File: src/rtl/pc_pkg.sv
// Shared types and defaults for the fetch-stage program counter.
package pc_pkg;

  localparam int PC_ADDR_W_DEF    = 16;
  localparam int PC_RAS_DEPTH_DEF = 4;

  // One action per cycle, chosen by the priority decode in pc_sequencer.
  typedef enum logic [2:0] {
    OP_HOLD,
    OP_STALL,
    OP_CALL,
    OP_RET,
    OP_LOAD,
    OP_BRANCH,
    OP_INC
  } pc_op_e;

endpackage

File: src/rtl/pc_sequencer_if.sv
// Command/status bundle between the fetch controller and pc_sequencer.
// pc_fault exists only when PC_BOUNDS_CHECK_EN is defined.
interface pc_sequencer_if #(
  parameter int ADDR_W = pc_pkg::PC_ADDR_W_DEF
);
  logic [ADDR_W-1:0] bin;
  logic              wr;
  logic              inc;
  logic              br;
  logic [ADDR_W-1:0] br_off;
  logic              call;
  logic              ret;
  logic              stall;
  logic [ADDR_W-1:0] imaddr;
  logic              ras_empty;
  logic              ras_full;
  logic              ras_err;
`ifdef PC_BOUNDS_CHECK_EN
  logic              pc_fault;
`endif

  modport master (
    output bin, wr, inc, br, br_off, call, ret, stall,
    input  imaddr, ras_empty, ras_full, ras_err
`ifdef PC_BOUNDS_CHECK_EN
    , input pc_fault
`endif
  );

  modport slave (
    input  bin, wr, inc, br, br_off, call, ret, stall,
    output imaddr, ras_empty, ras_full, ras_err
`ifdef PC_BOUNDS_CHECK_EN
    , output pc_fault
`endif
  );
endinterface

File: src/rtl/pc_ras.sv
// Return-address LIFO: synchronous push/pop, full/empty decoded from sp,
// and a one-cycle error pulse on push-when-full or pop-when-empty.
module pc_ras #(
  parameter int W     = 16,
  parameter int DEPTH = 4,
  localparam int IDX_W = $clog2(DEPTH),
  localparam int SP_W  = IDX_W + 1
) (
  input  logic         i_clk,
  input  logic         i_rst,
  input  logic         i_push,
  input  logic         i_pop,
  input  logic [W-1:0] i_din,
  output logic [W-1:0] o_top,
  output logic         o_empty,
  output logic         o_full,
  output logic         o_err
);

  logic [W-1:0]    r_mem [DEPTH];
  logic [SP_W-1:0] r_sp;
  logic [IDX_W-1:0] w_wr_idx, w_top_idx;

  assign w_wr_idx  = IDX_W'(r_sp);
  assign w_top_idx = IDX_W'(r_sp - 1'b1);
  assign o_top     = r_mem[w_top_idx];
  assign o_empty   = (r_sp == '0);
  assign o_full    = (r_sp == SP_W'(DEPTH));
  assign o_err     = (i_push && o_full) || (i_pop && o_empty);

  always_ff @(posedge i_clk) begin
    if (i_rst)                   r_sp <= '0;
    else if (i_push && !o_full)  r_sp <= r_sp + 1'b1;
    else if (i_pop && !o_empty)  r_sp <= r_sp - 1'b1;
  end

  // Entries need no reset: sp alone decides which ones are live.
  always_ff @(posedge i_clk) begin
    if (!i_rst && i_push && !o_full) r_mem[w_wr_idx] <= i_din;
  end

endmodule

File: src/rtl/pc_sequencer.sv
// Fetch-stage PC: priority decode, PC register, return-address stack, sticky
// flags. PC_BOUNDS_CHECK_EN adds IMEM_WORDS and the sticky pc_fault output.
module pc_sequencer
  import pc_pkg::*;
#(
  parameter int ADDR_W    = PC_ADDR_W_DEF,
  parameter int INC_STEP  = 1,
  parameter int RESET_VEC = 0,
  parameter int RAS_DEPTH = PC_RAS_DEPTH_DEF
`ifdef PC_BOUNDS_CHECK_EN
  , parameter int IMEM_WORDS = 1024
`endif
) (
  input  logic           i_clk,
  input  logic           i_rst,
  pc_sequencer_if.slave  bus
);

  localparam logic [ADDR_W-1:0] STEP   = ADDR_W'(INC_STEP);
  localparam logic [ADDR_W-1:0] RST_PC = ADDR_W'(RESET_VEC);

  pc_op_e            w_op;
  logic [ADDR_W-1:0] r_pc, w_pc_nxt, w_ras_top;
  logic              w_ras_empty, w_ras_full, w_ras_err;
  logic              r_err;

  always_comb begin
    w_op = OP_HOLD;
    if      (bus.stall) w_op = OP_STALL;
    else if (bus.call)  w_op = OP_CALL;
    else if (bus.ret)   w_op = OP_RET;
    else if (bus.wr)    w_op = OP_LOAD;
    else if (bus.br)    w_op = OP_BRANCH;
    else if (bus.inc)   w_op = OP_INC;
  end

  // Adders wrap modulo 2^ADDR_W; an underflowing ret leaves the PC alone.
  always_comb begin
    w_pc_nxt = r_pc;
    case (w_op)
      OP_CALL:   w_pc_nxt = bus.bin;
      OP_RET:    if (!w_ras_empty) w_pc_nxt = w_ras_top;
      OP_LOAD:   w_pc_nxt = bus.bin;
      OP_BRANCH: w_pc_nxt = r_pc + bus.br_off;
      OP_INC:    w_pc_nxt = r_pc + STEP;
      default:   w_pc_nxt = r_pc;
    endcase
  end

  pc_ras #(.W(ADDR_W), .DEPTH(RAS_DEPTH)) u_ras (
    .i_clk   (i_clk),
    .i_rst   (i_rst),
    .i_push  (w_op == OP_CALL),
    .i_pop   (w_op == OP_RET),
    .i_din   (r_pc + STEP),
    .o_top   (w_ras_top),
    .o_empty (w_ras_empty),
    .o_full  (w_ras_full),
    .o_err   (w_ras_err)
  );

  always_ff @(posedge i_clk) begin
    if (i_rst) begin
      r_pc  <= RST_PC;
      r_err <= 1'b0;
    end else begin
      r_pc <= w_pc_nxt;
      if (w_ras_err) r_err <= 1'b1;
    end
  end

  assign bus.imaddr    = r_pc;
  assign bus.ras_empty = w_ras_empty;
  assign bus.ras_full  = w_ras_full;
  assign bus.ras_err   = r_err;

`ifdef PC_BOUNDS_CHECK_EN
  logic r_fault;
  logic w_oob;

  assign w_oob = ({1'b0, w_pc_nxt} >= (ADDR_W+1)'(IMEM_WORDS));

  always_ff @(posedge i_clk) begin
    if (i_rst)                                             r_fault <= 1'b0;
    else if (w_op != OP_HOLD && w_op != OP_STALL && w_oob) r_fault <= 1'b1;
  end

  assign bus.pc_fault = r_fault;
`endif

endmodule

File: src/flat_wrapper.sv
// flat-port wrapper written by rule: the top's interface ports become plain ports
module pc_sequencer_flat import pc_pkg::*;
#(
  parameter int ADDR_W    = PC_ADDR_W_DEF,
  parameter int INC_STEP  = 1,
  parameter int RESET_VEC = 0,
  parameter int RAS_DEPTH = PC_RAS_DEPTH_DEF

)
  (i_clk, i_rst, bus_bin, bus_wr, bus_inc, bus_br, bus_br_off, bus_call, bus_ret, bus_stall, bus_imaddr, bus_ras_empty, bus_ras_full, bus_ras_err);
  pc_sequencer_if #(.ADDR_W(ADDR_W)) bus_i ();
  input  logic i_clk;
  input  logic i_rst;
  input wire logic [$bits(bus_i.bin)-1:0] bus_bin;
  input wire logic [$bits(bus_i.wr)-1:0] bus_wr;
  input wire logic [$bits(bus_i.inc)-1:0] bus_inc;
  input wire logic [$bits(bus_i.br)-1:0] bus_br;
  input wire logic [$bits(bus_i.br_off)-1:0] bus_br_off;
  input wire logic [$bits(bus_i.call)-1:0] bus_call;
  input wire logic [$bits(bus_i.ret)-1:0] bus_ret;
  input wire logic [$bits(bus_i.stall)-1:0] bus_stall;
  output wire logic [$bits(bus_i.imaddr)-1:0] bus_imaddr;
  output wire logic [$bits(bus_i.ras_empty)-1:0] bus_ras_empty;
  output wire logic [$bits(bus_i.ras_full)-1:0] bus_ras_full;
  output wire logic [$bits(bus_i.ras_err)-1:0] bus_ras_err;
  assign bus_i.bin = bus_bin;
  assign bus_i.wr = bus_wr;
  assign bus_i.inc = bus_inc;
  assign bus_i.br = bus_br;
  assign bus_i.br_off = bus_br_off;
  assign bus_i.call = bus_call;
  assign bus_i.ret = bus_ret;
  assign bus_i.stall = bus_stall;
  assign bus_imaddr = bus_i.imaddr;
  assign bus_ras_empty = bus_i.ras_empty;
  assign bus_ras_full = bus_i.ras_full;
  assign bus_ras_err = bus_i.ras_err;
  pc_sequencer #(.ADDR_W(ADDR_W), .INC_STEP(INC_STEP), .RESET_VEC(RESET_VEC), .RAS_DEPTH(RAS_DEPTH)) u_core (.i_clk(i_clk), .i_rst(i_rst), .bus(bus_i));
endmodule
File: config.mk
export PLATFORM = asap7
export DESIGN_NAME = pc_sequencer_flat
export DESIGN_NICKNAME = d
export VERILOG_FILES = /design/src/rtl/pc_pkg.sv /design/src/rtl/pc_sequencer_if.sv /design/src/rtl/pc_ras.sv /design/src/rtl/pc_sequencer.sv /design/src/flat_wrapper.sv
export SDC_FILE = /design/constraint.sdc
export NUM_CORES = 1
export LEC_CHECK = 0
export CAP_MARGIN = 30
export CORE_ASPECT_RATIO = 0.6
export CORE_MARGIN = 1
export CORE_UTILIZATION = 35
export CORNER = BC
export DETAILED_ROUTE_END_ITERATION = 10
export DONT_BUFFER_PORTS = 1
export PLACE_DENSITY = 0.47
export SLEW_MARGIN = 10
export SYNTH_ARGS = -nofsm -noshare
export SYNTH_HDL_FRONTEND = slang
export SYNTH_HIERARCHICAL = 1
export SYNTH_MINIMUM_KEEP_SIZE = 0
export SYNTH_SLANG_ARGS = --single-unit
File: constraint.sdc
# times in ps, capacitances in fF
create_clock -name i_clk -period 310 [get_ports i_clk]
set_clock_uncertainty 10 [all_clocks]
set_input_delay 31 -clock i_clk [delete_from_list [all_inputs] [get_ports i_clk]]
set_output_delay 31 -clock i_clk [all_outputs]
set_load 2 [all_outputs]
### After elaboration in Yosys (flattened, before gate mapping)

Memory sizes are Yosys's and may differ from the RTL's.
Cells that the tools add are included.

* add/sub/neg operators: 4
* reductions and logical operators: 15
* eq/ne operators: 7
* muxes and demuxes: 12

Operator list (count)
* $pmux 16 s4: 1
* $mux 3: 8
* $add 16x1->16 const B: 1
* $add 16x16->16: 1
* $mux 16: 1
* $eq 3x3->1 const B: 4
* $eq 3x2->1 const B: 2
* $logic_and 1x1->1: 6
* $reduce_bool 4->1: 1
* $add 3x1->3 const B: 1
* $logic_not 1->1: 3
* $logic_not 3->1: 1
* $sub 3x1->3 const B: 1
* $mux 1: 2
* $ne 2x2->1 const B: 1
* $reduce_and 2->1: 1
* $reduce_bool 2->1: 1
* $reduce_or 2->1: 1
* $logic_or 1x1->1: 1

* word-level logic and storage cells: 42
* memories: 1
* bits of input ports: 40
* RAM bits: 64
* bits in registers: 20
* output and inout bits: 19

Memories
* u_core.u_ras.r_mem: depth 4, bits a word 16, read ports 1, clocked after Yosys merged registers in 0, write ports 1, RTL line pc_ras.sv:20 `logic [W-1:0] r_mem [DEPTH];`

### Longest topological paths before layout

Gate-level depths: netlist (run 1).

* depth in word-level cells: 11
* mapped depth: 11
* depth with buffers taken out: 10

### Cells and area by module

Netlist (run 1), hierarchy kept.

Modules (own cells, without submodules)
* pc_ras: area an instance 49.674 um^2, sequential area each 19.537 um^2, cells an instance 412, instances 1
* pc_sequencer: area an instance 34.584 um^2, sequential area each 4.957 um^2, cells an instance 293, instances 1

### Worst setup path before layout (run 1)

OpenSTA, ideal clock, no wires.

* kind: register to register
* from: register u_core.r_pc[0], in the netlist u_core/bus.imaddr[0]
* to: register u_core.r_pc[6], in the netlist u_core/bus.imaddr[6]
* slack: 21.1 ps
* data arrival time: 263.7 ps
* stages on the path, launching flop included: 11
* library setup time: 15.2 ps
* data required time: 284.8 ps
* buffers on the path: 0
* period minus slack after synthesis: 288.9 ps
* cell sequence: DFFHQNx1 -> INVx1 -> AND2x2 -> FAx1 -> INVx1 -> MAJx2 -> MAJx2 -> AO22x1 -> XOR2x2 -> AO21x1 -> OA211x2

* word-level cells in the longest chain between the ends: 2
* elaborated cells on any way between the ends: 3
* those cells by class: 2 x add/sub; 1 x mux

RTL lines
* start, declared: RTL line pc_sequencer.sv:23 `logic [ADDR_W-1:0] r_pc, w_pc_nxt, w_ras_top;`
* start signal, assigned: RTL line pc_sequencer.sv:67 `r_pc <= w_pc_nxt;`
* $add 16x16->16 / $add 16x1->16 (equally long branches): RTL line pc_sequencer.sv:44, pc_sequencer.sv:45
* $pmux 16 s4 (*): RTL line pc_sequencer.sv:40 `case (w_op)`

Every way passes the cells marked *; elsewhere a longest branch is shown, timed or not.
A chain may end at the register's enable or synchronous reset.

### Final worst setup path (run 1)

* from: register u_core.r_pc[1], in the netlist u_core/bus.imaddr[1]
* to: register u_core.r_pc[6], in the netlist u_core/bus.imaddr[6]

Same word-level chain as after synthesis.

==> out/summary.md, run 1 <==
Measured against its own limit, the worst slew margin works out to 60.3%. For this run, design rule violations remaining after detail routing come to 0. At the worst endpoint, the required time is 343 ps. TritonCTS built the clock tree. The mean routed wirelength per cell was 2.82 um. The overflow left after global routing is 0.

The worst hold path belongs to the class input pin to flip-flop. The final setup violation count is 0, and the count of synthesis-stage warnings from yosys is 34. The peak per-stage delay on the critical path is 52 ps, and the transition time at the pin with the least slew margin is 127 ps. Summed over its instances, the top area cell type makes up 29.1% of the synthesized netlist area. The repair_antennas step left the layout with diodes totalling 0. For the standard cell area after detailed placement, the log shows 83.9 sq um.

The sum of negative setup slack is 0 ps. At the later pin of the worst-skew pair, clock insertion delay measures 50 ps. The worst-path maximum fanout was 5; the number of register bits inferred by synthesis was 84. The layout cell share with drive strength beyond 1 works out to 29.1%. Across all layers, the routed design uses 6758 vias.

The power consumption came out at 1.31 mW. The worst setup path is launched from a flip-flop. DFFHQNx1_ASAP7_75t_R takes more of the synthesized area than any other cell. The overall die height is 14.0 um. Dividing the synthesized area by the synthesized cell count gives 0.120 sq um. Of the total power, registers draw 43.4%. The filler cell count is 1151, and the global-route usage over all layers is 8.63%. VDD sags by at most 0.00389 V. The logs give 2210 um for the total detailed-routing wirelength and 56.2 nW for the leakage power of the design. Cell internal power was estimated by the tool at 896 uW. The instance count after placement with tap cells included is 752. 59 I/O pins were placed. Routability-driven placement finished with a final weighted congestion of 0.573.

After synthesis, the most frequently instantiated cells are AO21x1_ASAP7_75t_R (100), INVx1_ASAP7_75t_R (96), DFFHQNx1_ASAP7_75t_R (84), BUFx2_ASAP7_75t_R (45), AND5x1_ASAP7_75t_R (33). The portion of the post-synthesis area used by sequential elements came out at 29.1%. The first global-routing pass estimated 3300 um of wire. Entering global routing, the biggest net connects 70 pins.

The logs give 44 for the number of rows created at floorplan and 24.0 ps for the post-placement setup slack. The sink count of the clock tree was 84. By area the synthesized netlist is led by DFFHQNx1_ASAP7_75t_R (29%), AO21x1_ASAP7_75t_R (10%), INVx1_ASAP7_75t_R (5.0%). The worst setup path is of the flip-flop to flip-flop kind. Element type at the critical path end: a flip-flop. The tools report the post-CTS setup buffer count as 0. The number of buffers added by the clock tree synthesis step is 9, and the fmax is 3.52 GHz. The run finished with clean final reports. The number of routed nets with antenna violations is 0. For the number of global-route vias before repair, the log shows 5851. The predominant post-synthesis flop cell is DFFHQNx1_ASAP7_75t_R. The logs give 746 for the post-synthesis net count and 43 for the number of different library cells in the post-synthesis netlist. The endpoint arrival time on the critical path came out at 317 ps. Setup repair after global routing left no endpoint under its margin.

Summed over all nets, the switching power comes to 417 uW. The cell area after layout is 87.6 sq um. The die width is 22.0 um, and the switching part of the total is 31.8%. The power per unit of standard cell area works out to 15000 nW/um^2. In the routed layout, each cell is associated on average with a via count of 8.61. The most common cell in the synthesized netlist is AO21x1_ASAP7_75t_R. For this run, the share of the core covered by cells in the final layout is 36.9%. After layout, the worst setup slack is 26.0 ps. In this run the clock root is driven by a BUFx4_ASAP7_75t_R. In this run, the number of DRC markers left after iteration 0 of detailed routing was 189. The critical path goes through INVx1 > FAx1 > INVx1 > MAJx2 > MAJx2 > AO22x1 > XOR2x2 > AO21x1 > OA211x2. The cell count after synthesis came out at 705.

After clock tree synthesis, the clock-pin slew on the worst setup and hold paths is 21 ps. The logs give 785 for the non-filler instance count after layout and 3 for the count of H-tree levels built during CTS. The tool flagged a number of max-cap violations equal to 0. The async set-or-reset flop fraction in the synthesized netlist was 0%; the die footprint was 309 sq um. The area of the core is 237 sq um, and the combinational share of power is 31.3%.

Subtracting the final worst setup slack from the clock period gives 284 ps. The number of nets in the layout was 733; the number of input and output port buffers inserted was 0. Of the total power, the clock network draws 25.3%. The wire-length estimate of the detail-placed layout is 1500 um. The number of failing hold endpoints at the final stage is 0, and the final hold slack is 6.50 ps. The mapped netlist covers 84.3 sq um. The number of iterations in the first detailed-routing pass is 4. In the finished design, the share of the clock period the worst path needs comes to 91.6%. The standard cell with the maximum stage delay on the critical path is DFFHQNx1_ASAP7_75t_R. For this configuration, the core starts out at a cell density of 35.5%.

The max-slew violation total from the final report is 0. The tools report the number of buffers on the longest clock path as 2. Compared with the post-synthesis result, the final layout area differs by 3.93%.
==> layout make-up <==
type                            instances  area (sq um)  share of cell area (%)
Timing Repair Buffer                   33          2.93                    3.35
Clock inverter                          4         0.627                   0.716
Inverter                               98          4.34                    4.96
Tap cell                               88          2.57                    2.93
Sequential cell                        84          24.5                    28.0
Clock buffer                           12          1.82                    2.08
Multi-Input combinational cell        466          50.8                    58.0
==> metal layers <==
| layer | global-route usage (%) | wire length [um] | up-vias |
|---|---|---|---|
| M7 | 0 | 0 | - |
| M6 | 0 | 0 | 0 |
| M5 | 1.37 | 55 | 0 |
| M4 | 3.47 | 222 | 61 |
| M3 | 15.2 | 950 | 423 |
| M2 | 22.1 | 983 | 3768 |
| M1 | - | - | 2506 |
==> repair_timing <==
item	CTS	global route
endpoints found under the hold margin	18	0
hold buffers	17	0
resized for setup	0	0
==> registers in the layout, indices dropped and copies added, names as in the netlist <==
register,count
u_core/u_ras/r_sp,3
u_core/bus.ras_err,1
u_core/bus.imaddr,16
u_core/u_ras/r_mem,64
==> cell usage in the layout (no fill, tap or decap), types with 4 or more instances in the layout <==
cell                    n
XNOR2x1_ASAP7_75t_R     4
XOR2x2_ASAP7_75t_R      7
INVx1_ASAP7_75t_R      96
OA211x2_ASAP7_75t_R    27
AO222x2_ASAP7_75t_R     6
OA21x2_ASAP7_75t_R     21
DFFHQNx1_ASAP7_75t_R   83
AND5x1_ASAP7_75t_R     33
NOR2x1_ASAP7_75t_R     22
OR5x1_ASAP7_75t_R      19
AO21x1_ASAP7_75t_R    100
OR4x1_ASAP7_75t_R       5
AND4x1_ASAP7_75t_R     22
BUFx4_ASAP7_75t_R       9
NAND2x1_ASAP7_75t_R    32
AO22x1_ASAP7_75t_R      7
AOI21x1_ASAP7_75t_R    14
OA31x2_ASAP7_75t_R      4
AND2x2_ASAP7_75t_R     27
AO221x1_ASAP7_75t_R    18
AO21x2_ASAP7_75t_R     10
BUFx6f_ASAP7_75t_R      5
BUFx2_ASAP7_75t_R      17
AND3x1_ASAP7_75t_R     15
BUFx3_ASAP7_75t_R      11
OR2x2_ASAP7_75t_R      16
XNOR2x2_ASAP7_75t_R    24
AO32x1_ASAP7_75t_R      6
OR3x1_ASAP7_75t_R      10
==> logic make-up after synthesis <==
logic type      share of synthesized area (%)
simple gates                             24.2
buf+inv                                  10.7
flops                                    29.1
xor+xnor                                 6.73
compound gates                           28.6
fa+ha+maj                               0.709
==> final timing paths <==
kind / startpoint / slack (ps) / endpoint / cells after the start
setup / recovery: u_core/bus.imaddr[1] / 26 / u_core/bus.imaddr[6] / 9
hold reg to reg: u_core/u_ras/r_mem[2][14] / 35 / u_core/u_ras/r_mem[2][14] / 2
setup reg to reg: u_core/bus.imaddr[1] / 26 / u_core/bus.imaddr[6] / 9
hold / removal: bus_bin[12] / 6 / u_core/bus.imaddr[12] / 3
==> power by group through the flow <==
stage,clock [mW],combinational (mW),sequential [mW]
after global routing,0.349,0.428,0.574
after global placement,0,0.397,0.587
after floorplan,0,0.372,0.580
after CTS,0.338,0.409,0.570
after detailed placement,0,0.399,0.588
final,0.332,0.411,0.570
==> worst max-delay path, delay by kind of cell, from the launching register on <==
kind	cells	cell delay, ps
adder cells (fa/ha/maj)	3	78
XOR/XNOR	1	30
buffers and inverters	2	41
flip-flops	1	52
AO/OA/AOI/OAI	3	65
(Power assumes the default switching activity.)
==> run 2: changes to the inputs <==
--- a/config.mk
+++ b/config.mk
@@ -6,13 +6,16 @@
 export NUM_CORES = 1
 export LEC_CHECK = 0
 export CAP_MARGIN = 30
+export CELL_PAD_IN_SITES_DETAIL_PLACEMENT = 1
+export CELL_PAD_IN_SITES_GLOBAL_PLACEMENT = 1
 export CORE_ASPECT_RATIO = 0.6
 export CORE_MARGIN = 1
 export CORE_UTILIZATION = 35
 export CORNER = BC
 export DETAILED_ROUTE_END_ITERATION = 10
 export DONT_BUFFER_PORTS = 1
-export PLACE_DENSITY = 0.47
+export PLACE_DENSITY = 0.58
+export SETUP_SLACK_MARGIN = 5.0
 export SLEW_MARGIN = 10
 export SYNTH_ARGS = -nofsm -noshare
 export SYNTH_HDL_FRONTEND = slang
==> run 2 against run 1 <==
Against the previous run: cell count rose by 0.25%; worst setup slack got worse by 3.3 ps; register-to-register slack worse by 3 ps; clock-buffer cell count is the same; flip-flop and latch count is the same; wire length rose by 2.7%; worst hold slack worse by 1.6 ps; combinational power rose by 1%; sequential power about the same; global-route usage increased by 0.29 points; non-clock buffer count rose by 3; design area fell by 0.50%.
==> out/summary.md, run 2 (synthesis gave the netlist of run 1 again) <==
The run finished with clean final reports. The final setup violation count came out at 0. Clock tree root buffer cell: BUFx4_ASAP7_75t_R. The critical path contains buffers and inverters numbering 2 combined. Standard cell with the maximum stage delay on the critical path: DFFHQNx1_ASAP7_75t_R.

The cell area after layout was 87.1 sq um. The number of clock buffers added by TritonCTS is 9. TritonCTS built the clock tree. The net switching power was 406 uW; the number of maximum-capacitance violations was 0. Broken down by cell family, the worst path's largest delay share belongs to adder cells. The critical path startpoint category was a flip-flop. Along the worst hold path, the cell count comes to 3.

The startpoint identified for the worst register-to-register timing path is u_core/bus.imaddr[1]. Number of design rule violations left after detail routing: 0. The mean routed wirelength per cell works out to 2.89 um. In this run the deepest clock path goes through 2 buffers.

Buffers placed on the I/O ports in this run total 0. The switching part of the total works out to 32.8%. Across every metal layer, demand over resource in global routing totals 8.92%. The worst path setup slack after routing was 22.7 ps; the layout overhead on the synthesized area was 3.41%. The clock drives 84 sinks. For the pin with the worst max-slew slack, the measured transition is 123 ps. Data arrives at the worst endpoint at 320 ps. The top cell types in the final layout, fill and taps aside, are AO21x1_ASAP7_75t_R (100), INVx1_ASAP7_75t_R (96), DFFHQNx1_ASAP7_75t_R (83). After layout, the design draws a total of 1.24 mW. The M4 wirelength from detailed routing was 199 um. The detailed router's first-iteration violation count is 196. Global routing consumed, on the M4 layer, 3.13% of the routing resources.

Leaving out fill and tap cells, the most frequent cell in the layout is AO21x1_ASAP7_75t_R. The non-filler instance count after layout is 787, and the number of rows created at floorplan is 44. Setup repair after global routing left no endpoint under its margin. M2 is the most crowded layer.

Number of global-route vias before repair: 6113. In the routed layout, each cell is associated on average with a via count of 8.65. The effective utilization at floorplan came out at 35.5%. The instance count after placement with tap cells included is 755.

For the largest net degree at the start of global routing, the log shows 106. The HPWL after detailed placement is 1560 um. The critical path in this run is classified as flip-flop to flip-flop.

The number of failing hold endpoints at the final stage is 0, and the minimum clock period after layout is 287 ps. Once detail routing completed, the nets flagged for antenna violations numbered 0. The largest single stage delay on the critical path is 52 ps. Ranked by flip-flop count, first place goes to u_core/u_ras/r_mem.

In this run, post-CTS repair resized a total of 0 instances. For the clock network power share, the log shows 20.3%. For the worst flop-to-flop path, the logic depth is 9.

The leakage power of the design was 56.0 nW. For this run, global-route usage on M3 was measured as 15.4%. The register clock-pin slew on the reported worst setup and hold paths came out at 20 ps. The tools report the number of iterations in the first detailed-routing pass as 4. The tools report the element type at the critical path end as a flip-flop.

Timing analysis after detailed placement gives a worst setup slack of 22.6 ps. Cell internal power was estimated by the tool at 832 uW. The peak supply drop came out at 0.00405 V.

Registers are responsible for 46.2% of the overall power. The headroom to the max-slew limit is 61.4%. For the number of vias after detailed routing, the log shows 6806. The layout cell share with drive strength beyond 1 was 29.3%; the fmax was 3.48 GHz. From bottom edge to top edge, the die measures 14.0 um. After detailed routing, the wire length on M2 is 1050 um. After floorplanning, the core was sized to cover 237 sq um. The worst flop-to-flop path endpoint was u_core/bus.imaddr[6]. In this run the number of H-tree levels came out at 3. For the wire length of the first global-routing pass, the log shows 3410 um.

The sum of negative setup slack was 0 ps; the overflow left after global routing was 0. The worst-path maximum fanout is 5, and the total detailed-routing wirelength is 2270 um. The tools report the diode insertion count for antenna repair as 0. The tools report the worst hold path startpoint as bus_bin[0]. The worst path uses 92.7% of the clock period. The tools report the number of I/O pins as 59. For hold timing, the worst endpoint is u_core/bus.imaddr[0]. The run gives 0.575 as the placer's final routability congestion estimate. The min-delay analysis places its worst path in the category input pin to flip-flop. The tools report the max-slew violation total from the final report as 0. The floorplan step set the die width to 22.0 um. The number of nets in the layout is 736, and the M3 wirelength from detailed routing is 967 um. The die covers 309 sq um. The register with the most flip-flops in the layout has 64 of them. Combinational logic burns 33.5% of the power. The worst register-to-register path has a setup slack of 23 ps.

At the worst endpoint, the required time is 342 ps. The power per unit of standard cell area is 14200 nW/um^2. The signal on the critical path passes through INVx1 > FAx1 > INVx1 > MAJx2 > MAJx2 > AO22x1 > XOR2x2 > AO21x1 > OA211x2. The M2 track demand over resource was 23.3%. The tools report the insertion delay to the later sink of the worst-skew pair as 50 ps.

After detailed placement, the total cell area comes to 84.4 sq um.
## run 2: cell count changes in the layout (fill, tap and decap cells not counted)
cell,delta
BUFx3_ASAP7_75t_R,+4
INVx5_ASAP7_75t_R,-1
BUFx4f_ASAP7_75t_R,+3
BUFx6f_ASAP7_75t_R,-2
INVx3_ASAP7_75t_R,+1
BUFx12_ASAP7_75t_R,-2
CKINVDCx6p67_ASAP7_75t_R,-1
## run 2: worst max path at each step
stage                     cells after the start                    to                 start  slack, ps
after floorplan                              10  u_core/bus.imaddr[6]  u_core/bus.imaddr[0]         21
after global placement                        9  u_core/bus.imaddr[6]  u_core/bus.imaddr[1]         27
after detailed placement                      9  u_core/bus.imaddr[6]  u_core/bus.imaddr[1]         23
after CTS                                     9  u_core/bus.imaddr[6]  u_core/bus.imaddr[1]         25
after global routing                          9  u_core/bus.imaddr[6]  u_core/bus.imaddr[1]         15
final                                         9  u_core/bus.imaddr[6]  u_core/bus.imaddr[1]         23
## run 2: area by class of cell
| class | count | area, sq um |
|---|---|---|
| Fill cell | 1393 | 150 |
| Multi-Input combinational cell | 466 | 50.8 |
| Sequential cell | 84 | 24.5 |
| Inverter | 98 | 4.34 |
| Timing Repair Buffer | 36 | 3.43 |
| Tap cell | 88 | 2.57 |
| Clock buffer | 12 | 1.27 |
| Clock inverter | 3 | 0.248 |
## run 2: worst register-to-register path, stage by stage (launching register included)
cell                  delay, ps
DFFHQNx1_ASAP7_75t_R         52
INVx1_ASAP7_75t_R            29
FAx1_ASAP7_75t_R             34
INVx1_ASAP7_75t_R            12
MAJx2_ASAP7_75t_R            22
MAJx2_ASAP7_75t_R            25
AO22x1_ASAP7_75t_R           35
XOR2x2_ASAP7_75t_R           30
AO21x1_ASAP7_75t_R           13
OA211x2_ASAP7_75t_R          19
## run 2: power groups by stage
stage / Clock, mW / Sequential [mW] / Combinational (mW)
2_1_floorplan: 0 / 0.580 / 0.372
3_3_place_gp: 0 / 0.588 / 0.400
3_5_place_dp: 0 / 0.589 / 0.405
4_1_cts: 0.255 / 0.572 / 0.415
5_1_grt: 0.267 / 0.575 / 0.435
6_report: 0.252 / 0.572 / 0.415
## run 2: timing repair
item / 4_1_cts / 5_1_grt
hold buffers: 17 / 0
setup buffers: 0 / 0
endpoints found under the hold margin: 21 / 0
## run 2: per-stage QoR
step	utilization [%]	hold WS (ps)
finish	36.7	4.94
global route	36.7	1.25
CTS	36.7	2.02
detailed placement	35.5	34.4
global placement	35.5	34.4
floorplan	-	33.4
## run 2: metal layers
layer	vias up	part of all wire, %
M7	-	0
M6	0	0
M5	0	2.6
M4	58	8.8
M3	396	43
M2	3840	46
M1	2512	-
